`src/rtl/fifo_pin_host_if.sv`:
```
// Stream-side bundle for fifo_pin_host: a write stream into the pin FIFO and a
// read stream carrying popped bytes back out.
//
// Signals:
//   wr_valid / wr_data / wr_ready : write request, payload, accept (host -> client)
//   rd_valid / rd_data / rd_ready : popped byte presented by host, taken by client
//
// Modports:
//   master : the client that produces writes and consumes read data
//   slave  : the host (fifo_pin_host) that accepts writes and presents read data
interface fifo_pin_host_if #(
  parameter int unsigned DATA_W = 8
);

  logic              wr_valid;
  logic [DATA_W-1:0] wr_data;
  logic              wr_ready;

  logic              rd_valid;
  logic [DATA_W-1:0] rd_data;
  logic              rd_ready;

  modport master (
    output wr_valid,
    output wr_data,
    input  wr_ready,
    input  rd_valid,
    input  rd_data,
    output rd_ready
  );

  modport slave (
    input  wr_valid,
    input  wr_data,
    output wr_ready,
    output rd_valid,
    output rd_data,
    input  rd_ready
  );

endinterface

```
`src/rtl/fifo_pin_host.sv`:
```
// Host-side driver for the 8-bit pin-level FIFO tile.
//
// Turns a write stream and a read stream into single-cycle push/pop pin strobes,
// paced so that the FIFO status pins are only looked at once they are trustworthy
// again, and captures popped bytes into a one-entry read buffer.
//
// Ports:
//   clk        : single clock, rising edge
//   rst        : synchronous active-high reset
//   bus        : stream bundle (slave side): wr_valid/wr_data/wr_ready,
//                rd_valid/rd_data/rd_ready
//   pin_data   : write data to FIFO, holds last pushed value
//   pin_push   : one-cycle push strobe
//   pin_pop    : one-cycle pop strobe
//   pin_q      : read data from FIFO, valid RD_LAT cycles after the pop cycle
//   pin_full   : FIFO full status (only evaluated while idle)
//   pin_empty  : FIFO empty status (only evaluated while idle)
//   push_cnt   : pushes issued, wraps modulo 256
//   pop_cnt    : pops issued, wraps modulo 256
module fifo_pin_host #(
  parameter int unsigned DATA_W     = 8,
  parameter int unsigned RD_LAT     = 1,
  parameter int unsigned STATUS_LAT = 1
) (
  input  logic              clk,
  input  logic              rst,
  fifo_pin_host_if.slave    bus,
  output logic [DATA_W-1:0] pin_data,
  output logic              pin_push,
  output logic              pin_pop,
  input  logic [DATA_W-1:0] pin_q,
  input  logic              pin_full,
  input  logic              pin_empty,
  output logic [7:0]        push_cnt,
  output logic [7:0]        pop_cnt
);

  localparam logic [2:0] StIdle   = 3'd0;
  localparam logic [2:0] StPush   = 3'd1;
  localparam logic [2:0] StPop    = 3'd2;
  localparam logic [2:0] StWaitRd = 3'd3;
  localparam logic [2:0] StSettle = 3'd4;

  localparam logic OpPush = 1'b0;
  localparam logic OpPop  = 1'b1;

  localparam logic [2:0] RdLat     = 3'(RD_LAT);
  localparam logic [2:0] StatusLat = 3'(STATUS_LAT);

  logic [2:0]        state_q, state_d;
  logic              last_op_q, last_op_d;
  logic [2:0]        settle_cnt_q, settle_cnt_d;
  // Read-latency tracker: runs from the pop grant independently of the FSM so the
  // pin_q sample lands exactly RD_LAT cycles after the pop cycle.
  logic [2:0]        lat_cnt_q, lat_cnt_d;
  logic              cap_pend_q, cap_pend_d;
  logic [DATA_W-1:0] pin_data_q, pin_data_d;
  logic              push_q, push_d;
  logic              pop_q, pop_d;
  logic              rd_valid_q, rd_valid_d;
  logic [DATA_W-1:0] rd_data_q, rd_data_d;
  logic [7:0]        push_cnt_q, push_cnt_d;
  logic [7:0]        pop_cnt_q, pop_cnt_d;

  logic in_idle;
  logic write_ok;
  logic read_ok;
  logic grant_push;
  logic grant_pop;

  // Status pins are only meaningful here; reset also blocks any grant.
  assign in_idle  = (state_q == StIdle) && !rst;
  assign write_ok = bus.wr_valid && !pin_full;
  assign read_ok  = !pin_empty && !rd_valid_q;

  // On a tie the op opposite to the last one wins.
  assign grant_push = in_idle && write_ok && (!read_ok || (last_op_q == OpPop));
  assign grant_pop  = in_idle && read_ok && !grant_push;

  assign bus.wr_ready = grant_push;
  assign bus.rd_valid = rd_valid_q;
  assign bus.rd_data  = rd_data_q;

  assign pin_data = pin_data_q;
  assign pin_push = push_q;
  assign pin_pop  = pop_q;
  assign push_cnt = push_cnt_q;
  assign pop_cnt  = pop_cnt_q;

  always_comb begin
    state_d      = state_q;
    last_op_d    = last_op_q;
    settle_cnt_d = settle_cnt_q;
    lat_cnt_d    = lat_cnt_q;
    cap_pend_d   = cap_pend_q;
    pin_data_d   = pin_data_q;
    push_d       = 1'b0;
    pop_d        = 1'b0;
    rd_valid_d   = rd_valid_q;
    rd_data_d    = rd_data_q;
    push_cnt_d   = push_cnt_q;
    pop_cnt_d    = pop_cnt_q;

    // Consumer handshake; capture below can never coincide since a pop is only
    // issued with the buffer empty.
    if (rd_valid_q && bus.rd_ready) begin
      rd_valid_d = 1'b0;
    end

    if (cap_pend_q) begin
      if (lat_cnt_q == 3'd0) begin
        rd_data_d  = pin_q;
        rd_valid_d = 1'b1;
        cap_pend_d = 1'b0;
      end else begin
        lat_cnt_d = lat_cnt_q - 3'd1;
      end
    end

    case (state_q)
      StIdle: begin
        if (grant_push) begin
          state_d    = StPush;
          push_d     = 1'b1;
          pin_data_d = bus.wr_data;
          push_cnt_d = push_cnt_q + 8'd1;
          last_op_d  = OpPush;
        end else if (grant_pop) begin
          state_d    = StPop;
          pop_d      = 1'b1;
          pop_cnt_d  = pop_cnt_q + 8'd1;
          last_op_d  = OpPop;
          lat_cnt_d  = RdLat;
          cap_pend_d = 1'b1;
        end
      end
      StPush: begin
        state_d      = StSettle;
        settle_cnt_d = StatusLat;
      end
      StPop: begin
        // lat_cnt_q still equals RD_LAT here; RD_LAT==1 skips WAIT_RD.
        if (lat_cnt_q <= 3'd1) begin
          state_d      = StSettle;
          settle_cnt_d = StatusLat;
        end else begin
          state_d = StWaitRd;
        end
      end
      StWaitRd: begin
        // The sample cycle overlaps the first SETTLE cycle.
        if (lat_cnt_q <= 3'd1) begin
          state_d      = StSettle;
          settle_cnt_d = StatusLat;
        end
      end
      StSettle: begin
        if (settle_cnt_q <= 3'd1) begin
          state_d = StIdle;
        end else begin
          settle_cnt_d = settle_cnt_q - 3'd1;
        end
      end
      default: begin
        state_d = StIdle;
      end
    endcase
  end

  always_ff @(posedge clk) begin
    if (rst) begin
      state_q      <= StIdle;
      last_op_q    <= OpPop;
      settle_cnt_q <= 3'd0;
      lat_cnt_q    <= 3'd0;
      cap_pend_q   <= 1'b0;
      pin_data_q   <= '0;
      push_q       <= 1'b0;
      pop_q        <= 1'b0;
      rd_valid_q   <= 1'b0;
      rd_data_q    <= '0;
      push_cnt_q   <= 8'd0;
      pop_cnt_q    <= 8'd0;
    end else begin
      state_q      <= state_d;
      last_op_q    <= last_op_d;
      settle_cnt_q <= settle_cnt_d;
      lat_cnt_q    <= lat_cnt_d;
      cap_pend_q   <= cap_pend_d;
      pin_data_q   <= pin_data_d;
      push_q       <= push_d;
      pop_q        <= pop_d;
      rd_valid_q   <= rd_valid_d;
      rd_data_q    <= rd_data_d;
      push_cnt_q   <= push_cnt_d;
      pop_cnt_q    <= pop_cnt_d;
    end
  end

  always_ff @(posedge clk) begin
    if (!rst) begin
      assert (!(push_q && pop_q));
      assert (!(pop_q && rd_valid_q));
    end
  end

endmodule

```
`src/flat_wrapper.sv`:
```
// flat-port wrapper written by rule: the top's interface ports become plain ports
module fifo_pin_host_flat 
#(
  parameter int unsigned DATA_W     = 8,
  parameter int unsigned RD_LAT     = 1,
  parameter int unsigned STATUS_LAT = 1
)
  (clk, rst, pin_data, pin_push, pin_pop, pin_q, pin_full, pin_empty, push_cnt, pop_cnt, bus_wr_valid, bus_wr_data, bus_wr_ready, bus_rd_valid, bus_rd_data, bus_rd_ready);
  fifo_pin_host_if #(.DATA_W(DATA_W)) bus_i ();
  input  logic clk;
  input  logic rst;
  output logic [DATA_W-1:0] pin_data;
  output logic pin_push;
  output logic pin_pop;
  input  logic [DATA_W-1:0] pin_q;
  input  logic pin_full;
  input  logic pin_empty;
  output logic [7:0] push_cnt;
  output logic [7:0] pop_cnt;
  input wire logic [$bits(bus_i.wr_valid)-1:0] bus_wr_valid;
  input wire logic [$bits(bus_i.wr_data)-1:0] bus_wr_data;
  output wire logic [$bits(bus_i.wr_ready)-1:0] bus_wr_ready;
  output wire logic [$bits(bus_i.rd_valid)-1:0] bus_rd_valid;
  output wire logic [$bits(bus_i.rd_data)-1:0] bus_rd_data;
  input wire logic [$bits(bus_i.rd_ready)-1:0] bus_rd_ready;
  assign bus_i.wr_valid = bus_wr_valid;
  assign bus_i.wr_data = bus_wr_data;
  assign bus_wr_ready = bus_i.wr_ready;
  assign bus_rd_valid = bus_i.rd_valid;
  assign bus_rd_data = bus_i.rd_data;
  assign bus_i.rd_ready = bus_rd_ready;
  fifo_pin_host #(.DATA_W(DATA_W), .RD_LAT(RD_LAT), .STATUS_LAT(STATUS_LAT)) u_core (.clk(clk), .rst(rst), .bus(bus_i), .pin_data(pin_data), .pin_push(pin_push), .pin_pop(pin_pop), .pin_q(pin_q), .pin_full(pin_full), .pin_empty(pin_empty), .push_cnt(push_cnt), .pop_cnt(pop_cnt));
endmodule
```
`config.mk`:
```
export PLATFORM = ihp-sg13g2
export DESIGN_NAME = fifo_pin_host_flat
export DESIGN_NICKNAME = d
export VERILOG_FILES = /design/src/rtl/fifo_pin_host_if.sv /design/src/rtl/fifo_pin_host.sv /design/src/flat_wrapper.sv
export SDC_FILE = /design/constraint.sdc
export NUM_CORES = 1
export LEC_CHECK = 0
export ABC_AREA = 1
export BUFFER_PORTS_ARGS = -buffer_cell sg13g2_buf_2
export CAP_MARGIN = 40
export CORE_MARGIN = 25
export CORE_UTILIZATION = 45
export CTS_CLUSTER_DIAMETER = 100
export DETAILED_ROUTE_END_ITERATION = 12
export PLACE_DENSITY = 0.7
export SYNTH_ARGS = -nofsm -noshare
export SYNTH_HDL_FRONTEND = slang
export SYNTH_SLANG_ARGS = --single-unit
```
`constraint.sdc`:
```
create_clock -name clk -period 3.3 [get_ports clk]
set_clock_uncertainty 0.2 [all_clocks]
set_input_delay 0.165 -clock clk [delete_from_list [all_inputs] [get_ports clk]]
set_output_delay 0.165 -clock clk [all_outputs]
set_load 0.05 [all_outputs]
```
==> run_results.csv, run 1 <==
group,metric,value,unit
outcome,status,"finished with violations",
outcome,violations,"hold timing",
detailed_routing,ant_nets,0,
floorplanning,die_y,143,um
cells_and_area,regArea,2250,um2
worst_setup_path,critical_path_class,"in -> out",
worst_setup_path,crit_path_top_delay_cell,"dlygate4sd3_1",
worst_setup_path,end_kind,"output pin",
sta,finalHoldViolCount,1,
detailed_routing,wl_metal3,3.09,mm
worst_setup_path,cp_num_buf_inv,5,
grt,grt_overflow,0,
cells_and_area,drive_above_1_share,19.0,%
synthesis,synth_area_leader_cell,"dfrbpq_1",
cells_and_area,fillers,457,
cells_and_area,multi_input_area,1300,um2
synthesis,synth.distinct_cells,23,
cts,cts_sinks,46,
worst_setup_path,path_delay_family,"buffers and inverters",
floorplanning,fp.dieW,143,um
detailed_routing,wl_metal4,91,um
hold_path,hp-class,"in -> reg",
cts,htreeDepth,3,
flow_run,maxCapViolCount,0,
cts,cts_resized,0,
worst_setup_path,crit_path_max_fanout,7,
worst_setup_path,startpoint_type,"input pin",
worst_setup_path,cp_cell_sequence,"dlygate4sd3_1 > buf_2 > inv_2 > nand3_1 > nor2_2 > buf_1 > buf_2",
hold_path,hold_path_depth,4,
worst_setup_path,r2r_cells,8,
detailed_routing,routed_wl,7.61,mm
floorplanning,dieArea,20400,um2
synthesis,synth_area_leaders,"dfrbpq_1 58%, a21oi_1 6.1%, inv_1 5.9%",
cells_and_area,diodes,0,
worst_setup_path,crit_top_cell,"buf_2",
cts,clk_latency,0.22,ns
pwr,ir_drop,1.91,mV
pwr,power_density,223,nW/um2
floorplanning,rows,24,
sta,tightest_slew,0.232,ns
detailed_routing,wl_metal2,4.43,mm
worst_setup_path,cp-startpoint,"rst",
cts,hold_buffers,18,
cts,clockBufferDepth,2,
cts,cts_tree,"done",
grt,grt_pass1_vias,1899,
detailed_routing,vias,1866,
detailed_routing,firstDrtPassIters,4,
place,dp_hpwl,5.98,mm
synthesis,synth_area_per_cell,15.6,um2
detailed_routing,viasPerCell,4.85,
worst_setup_path,crit_path_max_incr_delay,0.36,ns
worst_setup_path,arrival,1.40,ns
cells_and_area,final_nets,407,
detailed_routing,post-route-drc-count,0,
cts,postCtsSetupRepairBufs,0,
hold_path,min_to,"u_core.pin_push",
sta,min_period,1.76,ns
pwr,power_leakage,220,nW
floorplanning,nWellTaps,0,
grt,grt_usage,5.36,%
sta,finalMaxSlewViolations,0,
floorplanning,core_area,8360,um2
sta,drv_fanout,0,
floorplanning,start_util,46.5,%
synthesis,synth_top_area_share,57.9,%
grt,grt_max_degree,9,
sta,timing.final.crit_share,53.4,%
cts,cts-root-buf,"buf_4",
worst_setup_path,required,2.93,ns
sta,timing.hold.ws,-0.00170,ns
cells_and_area,layout_common_cells,"57 x buf_2, 46 x dfrbpq_1, 46 x tiehi, 44 x inv_1, 29 x nand2_1",
cells_and_area,area_delta_synth_final,33.2,%
grt,antenna_found_initial,0,
place,dpl.cell_count,356,
hold_path,min_from,"pin_full",
sta,timing.fmax,0.568,GHz
sta,tns,0,ns
floorplanning,num_io_pins,58,
worst_setup_path,regToRegStartpoint,"u_core.state_q[0]",
sta,setup_violations,0,
cts,cts_made_buffers,9,
grt,grt_pass1_wl,12.0,mm
sta,slew_headroom,90.7,%
synthesis,post_synth_instance_area,3890,um2
synthesis,ys_ff_latch,46,
sta,rsz0062_at_grt,"no",
place,gp_congestion,0.528,
synthesis,synth_cells,250,
worst_setup_path,r2r-end,"u_core.push_cnt[7]",
cells_and_area,final_common_cell,"buf_2",
place,io_buffers,57,
worst_setup_path,r2r_slack,1.83,ns
detailed_routing,drtIter0Drc,140,
cts,clk_pin_slew,0.04,ns
synthesis,yosys_warnings,1,
cells_and_area,fin_cells,385,
detailed_routing,wl_per_cell,19.8,um
synthesis,synth_seq_area_share,57.9,%
-- cell type report --
class / instances / share of cell area (%)
flip-flops and latches: 46 / 43.5
tie cells: 46 / 6.44
clock buffers: 9 / 2.52
multi-input cells: 150 / 25.1
repair buffers: 87 / 17.3
inverters: 45 / 4.90
clock inverters: 2 / 0.210
-- state kept, by name, indices dropped and copies added, names as in the netlist --
register,cells
u_core.settle_cnt_q,3
u_core.pin_data,8
u_core.lat_cnt_q,3
u_core.state_q,3
u_core.pin_push,1
u_core.pop_cnt,8
u_core.pin_pop,1
u_core.last_op_q,1
u_core.cap_pend_q,1
u_core.push_cnt,8
u_core.bus.rd_valid,1
u_core.bus.rd_data,8
-- cells in the mapped netlist, drive strengths merged --
cell,count
a21oi,26
a22oi,1
and3,1
buf,8
dfrbpq,46
inv,45
nand2,29
nand2b,2
nand3,15
nand3b,2
nand4,3
nor2,24
nor2b,11
nor3,11
o21ai,24
tiehi,1
xnor2,1
-- tightest hold or removal path, cell delays in order --
cell,delay [ns]
buf_2,0.06
nor2b_1,0.03
nand2_1,0.08
nor2_1,0.05
-- per-stage QoR --
stage                     instance area (um2)  hold WS [ns]  setup slack (ns)  power, mW  utilization [%]
after floorplan                          4220        0.0650              1.95      0.892                -
after global placement                   4750        0.0752              1.81      0.926             56.8
after detailed placement                 4750        0.0778              1.76      0.930             56.8
after CTS                                5180       0.00271              1.53       1.16             62.0
after global routing                     5180        0.0107              1.44       1.20             62.0
final                                    5180      -0.00170              1.54       1.15             62.0
-- power breakdown --
part           switching [mW]  internal (mW)
Sequential             0.0114          0.788
Clock                   0.116          0.102
Combinational          0.0854         0.0500
-- per-layer routing --
layer   up-vias  part of all wire, %  global-route usage (%)
Metal4        0                  1.2                       0
Metal3       21                   41                    7.79
Metal5        -                    0                       0
Metal1     1056                    -                       -
Metal2      789                   58                    14.5
-- logic make-up (layout without fill, tap and decap cells) --
| kind of cell | count (synthesis) | in the layout | synth area share [%] |
|---|---|---|---|
| flip-flops | 46 | 46 | 57.9 |
| AND/OR/NAND/NOR | 98 | 98 | 21.2 |
| AO/OA/AOI/OAI | 51 | 51 | 11.9 |
| buffers and inverters | 53 | 143 | 8.44 |
| XOR/XNOR | 1 | 1 | 0.373 |
| other | 1 | 46 | 0.186 |
-- worst max path at each step --
stage	to	slack, ns	cells past startpoint
after floorplan	u_core.push_cnt[3]	1.95	8
after global placement	u_core.pop_cnt[6]	1.81	9
after detailed placement	u_core.push_cnt[7]	1.76	9
after CTS	bus_wr_ready	1.53	7
after global routing	bus_wr_ready	1.44	7
final	bus_wr_ready	1.54	7
Note: power is estimated with default switching activity, not from simulation.
==> inputs of run 2 (changes only) <==
--- a/config.mk
+++ b/config.mk
@@ -5,7 +5,7 @@
 export SDC_FILE = /design/constraint.sdc
 export NUM_CORES = 1
 export LEC_CHECK = 0
-export ABC_AREA = 1
+export ABC_AREA = 0
 export BUFFER_PORTS_ARGS = -buffer_cell sg13g2_buf_2
 export CAP_MARGIN = 40
 export CORE_MARGIN = 25
==> constraint.sdc (replaced) <==
create_clock -name clk -period 1.75 [get_ports clk]
set_clock_uncertainty 0.2 [all_clocks]
set_input_delay 0.0875 -clock clk [delete_from_list [all_inputs] [get_ports clk]]
set_output_delay 0.0875 -clock clk [all_outputs]
set_load 0.05 [all_outputs]
==> run 2 against run 1 <==
Net effect: the run now ends clean; count of clock-buffer cells in the layout did not move; critical path type unchanged; die area rose by 2.0%; largest cell class unchanged; total power rose by 93%; critical path depth did not move; sequential share of layout area fell by 1.4 points; clock power rose by 89%; largest power group unchanged; hold slack improved by 0.019 ns; wire length rose by 4.4%; highest routed layer is now Metal5; global-route usage barely moved; final cell count fell by 4.4%; cell area rose by 3.3%.
==> run_results.csv, run 2 <==
group,metric,value,unit
worst_setup_path,crit_top_cell,"buf_2",
sta,tns,0,ns
synthesis,synth_common_cells,"46 x dfrbpq_1, 34 x nand2_1, 19 x a21oi_1",
worst_setup_path,critical_path_class,"in -> out",
cts,clk_pin_slew,0.04,ns
detailed_routing,post-route-drc-count,0,
synthesis,synth_cells,229,
cells_and_area,final_common_cell,"buf_2",
cells_and_area,area_delta_synth_final,33.4,%
detailed_routing,viasPerCell,5.10,
grt,grt_max_degree,9,
synthesis,synth_area_per_cell,17.5,um2
synthesis,synth_seq_area_share,56.2,%
worst_setup_path,crit_path_top_delay_cell,"dlygate4sd3_1",
floorplanning,fp.dieW,144,um
worst_setup_path,crit_path_max_fanout,8,
cells_and_area,diodes,0,
sta,min_period,1.58,ns
cells_and_area,design_area,5350,um2
floorplanning,num_io_pins,58,
grt,grt_pass1_vias,1997,
cells_and_area,fin_cells,368,
cells_and_area,final_nets,390,
pwr,power_leakage,226,nW
cells_and_area,layout_common_cells,"58 x buf_2, 46 x dfrbpq_1, 46 x tiehi, 34 x nand2_1, 22 x dlygate4sd3_1",
cts,cts_tree,"done",
floorplanning,dieArea,20900,um2
synthesis,ys_ff_latch,46,
floorplanning,nWellTaps,0,
outcome,status,"completed",
cts,cts_sinks,46,
cells_and_area,drive_above_1_share,19.3,%
synthesis,post_synth_instance_area,4010,um2
sta,drv_fanout,0,
cts,cts_made_buffers,9,
sta,timing.fmax,0.632,GHz
synthesis,synthFlopType,"dfrbpq_1",
worst_setup_path,startpoint_type,"input pin",
place,placed_cell_area,4840,um2
synthesis,synth_area_leaders,"dfrbpq_1 56%, nand2_1 6.2%, a21oi_1 4.3%",
sta,rsz0062_at_grt,"no",
grt,grt_overflow,0,
hold_path,hp-class,"in -> reg",
sta,setup_ws,0.167,ns
worst_setup_path,end_kind,"output pin",
grt,grt_usage,5.35,%
cells_and_area,fin_util,63.0,%
place,gp_congestion,0.487,
sta,finalHoldViolCount,0,
cts,htreeDepth,3,
floorplanning,rows,24,
synthesis,synth_area_leader_cell,"dfrbpq_1",
worst_setup_path,required,1.46,ns
worst_setup_path,arrival,1.30,ns
worst_setup_path,cp_cell_sequence,"dlygate4sd3_1 > buf_2 > nor2b_2 > buf_1 > and3_2 > buf_2 > buf_2",
grt,grt_pass1_wl,12.7,mm
cts,clk_latency,0.22,ns
sta,timing.final.crit_share,90.4,%
place,io_buffers,57,
pwr,ir_drop,4.69,mV
detailed_routing,ant_nets,0,
synthesis,synth_most_common_cell,"dfrbpq_1",
detailed_routing,firstDrtPassIters,4,
detailed_routing,drtIter0Drc,94,
floorplanning,core_area,8490,um2
synthesis,synth.distinct_cells,33,
sta,slew_headroom,86.4,%
detailed_routing,wl_per_cell,21.6,um
place,dpl.cell_count,334,
sta,tightest_slew,0.340,ns
flow_run,maxCapViolCount,0,
synthesis,yosys_warnings,1,
grt,antenna_found_initial,0,
place,pre_cts_ws,0.271,ns
cts,cts-root-buf,"buf_4",
cts,clockBufferDepth,2,
sta,finalMaxSlewViolations,0,
sta,setup_violations,0,
cells_and_area,fillers,439,
worst_setup_path,crit_path_max_incr_delay,0.37,ns
floorplanning,start_util,47.2,%
detailed_routing,routed_wl,7.95,mm
synthesis,synth_top_area_share,56.2,%
floorplanning,die_y,144,um
detailed_routing,vias,1876,
pwr,power_density,415,nW/um2
place,dp_hpwl,6.13,mm
[run 2: path summary, 6_finish.rpt]
path / from / endpoint / slack, ns / depth (start not counted)
max reg2reg: u_core.state_q[2] / u_core.pop_cnt[3] / 0.32 / 6
min: bus_wr_valid / u_core.state_q[1] / 0.02 / 5
min reg2reg: u_core.settle_cnt_q[2] / u_core.settle_cnt_q[2] / 0.08 / 2
max: pin_full / bus_wr_ready / 0.17 / 7
[run 2: kinds of logic after synthesis]
family          Yosys count  share of synthesized area, %
compound gates           43                          10.3
buf+inv                  16                          3.53
xor+xnor                  8                          2.89
mux                       3                          1.36
flops                    46                          56.2
other cells               1                         0.181
simple gates            112                          25.6
[run 2: critical path, delay by kind of cell]
family / cells / cell delay [ns]
simple gates: 2 / 0.29
buf+inv: 5 / 0.91
[run 2: layout make-up]
| class | count | area (um2) | area share, % |
|---|---|---|---|
| clock buffer | 9 | 131 | 2.44 |
| clock inverter | 2 | 10.9 | 0.203 |
| inverter | 5 | 27.2 | 0.508 |
| multi-input combinational | 166 | 1610 | 30.1 |
| sequential | 46 | 2250 | 42.1 |
| tie | 46 | 334 | 6.24 |
| timing repair buffer | 94 | 987 | 18.4 |
[run 2: power by group]
group / internal (mW) / switching [mW]
clock network: 0.192 / 0.221
logic: 0.117 / 0.168
registers: 1.49 / 0.0292
[run 2: per-stage QoR]
stage / hold slack [ns] / power [mW]
after detailed placement: 0.0494 / 1.79
after CTS: 0.00155 / 2.24
after global routing: 0.0248 / 2.31
after floorplan: -0.0169 / 1.72
final: 0.0176 / 2.22
after global placement: 0.0490 / 1.78
[run 2: timing repair]
item                                    4_1_cts  5_1_grt
hold buffers                                 22        0
hold endpoints to repair                     25        0
resized for setup                             0        1
endpoints found under the setup margin        0        1
setup buffers                                 0        1
[run 2: per-layer routing]
metal / up-vias / GRT usage, % / wire length, um
Metal3: 32 / 7.72 / 3180
Metal1: 1051 / - / -
Metal5: - / 0 / 8
Metal4: 2 / 0 / 111
Metal2: 791 / 14.5 / 4650
==> inputs of run 3 (changes only) <==
--- a/config.mk
+++ b/config.mk
@@ -8,6 +8,7 @@
 export ABC_AREA = 0
 export BUFFER_PORTS_ARGS = -buffer_cell sg13g2_buf_2
 export CAP_MARGIN = 40
+export CORE_ASPECT_RATIO = 0.9
 export CORE_MARGIN = 25
 export CORE_UTILIZATION = 45
 export CTS_CLUSTER_DIAMETER = 100
==> run 3 against run 2 <==
Net effect: utilization shrank 0.90 points; critical path type unchanged; largest power group unchanged; largest cell class unchanged; register-to-register slack improved by 0.03 ns; count of clock-buffer cells in the layout stayed put; combinational power down 2%; critical path depth stayed put; sequential power hardly changed; critical endpoint unchanged; highest routed layer is now Metal4.
==> run_results.csv, run 3 (synthesis gave the netlist of run 2 again) <==
group,metric,value,unit
outcome,status,"completed",
floorplanning,nWellTaps,0,
cts,clk_pin_slew,0.04,ns
detailed_routing,wl_per_cell,21.3,um
grt,grt_overflow,0,
sta,tns,0,ns
detailed_routing,firstDrtPassIters,4,
cts,cts_tree,"done",
worst_setup_path,cp-startpoint,"pin_full",
grt,antenna_found_initial,0,
detailed_routing,viasPerCell,5.13,
hold_path,hp-class,"in -> reg",
detailed_routing,drtIter0Drc,90,
sta,timing.final.crit_share,92.4,%
detailed_routing,wl_metal4,107,um
place,dpl.cell_count,336,
sta,rsz0062_at_grt,"no",
flow_run,maxCapViolCount,0,
worst_setup_path,cp_num_buf_inv,5,
worst_setup_path,crit_path_max_fanout,8,
detailed_routing,wl_metal3,3.22,mm
sta,setup_ws,0.132,ns
sta,setup_violations,0,
sta,drv_fanout,0,
sta,tightest_slew,0.329,ns
cts,cts_made_buffers,9,
sta,min_period,1.62,ns
cells_and_area,drive_above_1_share,19.0,%
place,pre_cts_ws,0.362,ns
worst_setup_path,startpoint_type,"input pin",
worst_setup_path,r2r_cells,5,
worst_setup_path,endpoint,"bus_wr_ready",
cells_and_area,layout_common_cells,"57 x buf_2, 46 x dfrbpq_1, 46 x tiehi, 34 x nand2_1, 21 x dlygate4sd3_1",
pwr,power_leakage,233,nW
floorplanning,fp.dieW,150,um
floorplanning,dieArea,20900,um2
cts,clockBufferDepth,2,
worst_setup_path,r2r_slack,0.35,ns
worst_setup_path,crit_path_top_delay_cell,"dlygate4sd3_1",
cells_and_area,final_nets,390,
detailed_routing,routed_wl,7.84,mm
worst_setup_path,end_kind,"output pin",
worst_setup_path,arrival,1.33,ns
grt,grt_usage,5.43,%
cts,postCtsSetupRepairBufs,0,
grt,grt_max_degree,9,
place,placed_cell_area,4860,um2
cells_and_area,final_common_cell,"buf_2",
worst_setup_path,r2r-end,"u_core.pop_cnt[3]",
cts,htreeDepth,3,
worst_setup_path,required,1.46,ns
floorplanning,num_io_pins,58,
detailed_routing,vias,1888,
cts,cts-root-buf,"buf_4",
cts,cts_sinks,46,
sta,finalMaxSlewViolations,0,
grt,grt_pass1_vias,1954,
hold_path,min_from,"bus_wr_valid",
cells_and_area,design_area,5340,um2
pwr,ir_drop,3.19,mV
floorplanning,core_area,8600,um2
cells_and_area,diodes,0,
grt,grt_pass1_wl,12.4,mm
detailed_routing,ant_nets,0,
pwr,power_density,415,nW/um2
worst_setup_path,path_delay_family,"buffers and inverters",
cts,cts_resized,0,
worst_setup_path,cp_cell_sequence,"dlygate4sd3_1 > buf_2 > nor2b_2 > buf_1 > and3_2 > buf_1 > buf_2",
floorplanning,die_y,140,um
worst_setup_path,crit_path_max_incr_delay,0.37,ns
cells_and_area,fillers,443,
worst_setup_path,regToRegStartpoint,"u_core.state_q[2]",
worst_setup_path,worst-path-stages,7,
floorplanning,rows,23,
cells_and_area,fin_cells,368,
detailed_routing,wl_metal2,4.51,mm
sta,timing.fmax,0.618,GHz
place,io_buffers,57,
cts,clk_latency,0.23,ns
worst_setup_path,critical_path_class,"in -> out",
detailed_routing,post-route-drc-count,0,
floorplanning,start_util,46.7,%
place,gp_congestion,0.506,
cells_and_area,area_delta_synth_final,33.2,%
sta,finalHoldViolCount,0,
sta,slew_headroom,86.9,%
place,dp_hpwl,6.20,mm
sta,timing.hold.ws,0.0491,ns
## run 3: changes by cell type in the layout (fill, tap and decap cells not counted)
cell           before  now
buf_2              58   57
dlygate4sd3_1      22   21
buf_1              14   16
## run 3: report_power, final
group	total, mW	switching (mW)	internal (mW)
Combinational	0.279	0.167	0.112
Clock	0.413	0.221	0.192
Sequential	1.52	0.0303	1.49
Total	2.22	0.419	1.80
## run 3: worst min path at each step
stage	to	depth (start not counted)	slack (ns)
after floorplan	u_core.pin_data[0]	2	-0.02
after global placement	u_core.pin_data[1]	3	0.05
after detailed placement	u_core.pin_data[1]	3	0.05
after CTS	u_core.state_q[1]	5	0.03
after global routing	u_core.state_q[0]	5	0.07
final	u_core.state_q[0]	5	0.05
## run 3: area by class of cell
class                      count  area [um2]  area share, %
clock buffer                   9         131           2.45
clock inverter                 2        10.9          0.204
inverter                       5        27.2          0.510
multi-input combinational    166        1610           30.1
sequential                    46        2250           42.2
tie                           46         334           6.25
timing repair buffer          94         976           18.3
## run 3: through the flow
stage | total power, mW | utilization, %
after global placement | 1.79 | 56.5
after detailed placement | 1.79 | 56.5
after CTS | 2.24 | 62.1
after floorplan | 1.72 | -
final | 2.22 | 62.1
after global routing | 2.31 | 62.1
## run 3: worst register-to-register path, stage delays in order (launching register included)
cell      delay (ns)
dfrbpq_1        0.21
nor4_2          0.22
nand3_1         0.20
buf_1           0.19
or3_1           0.17
a21oi_1         0.07
## run 3: what timing repair did
action	4_1_cts	5_1_grt
hold buffers	21	0
hold endpoints to repair	25	0
endpoints found under the setup margin	0	0
## run 3: layer usage
layer | track usage [%] | part of all wire (%)
Metal2 | 14.3 | 58
Metal4 | 0 | 1.4
Metal5 | 0 | 0
Metal3 | 8.04 | 41
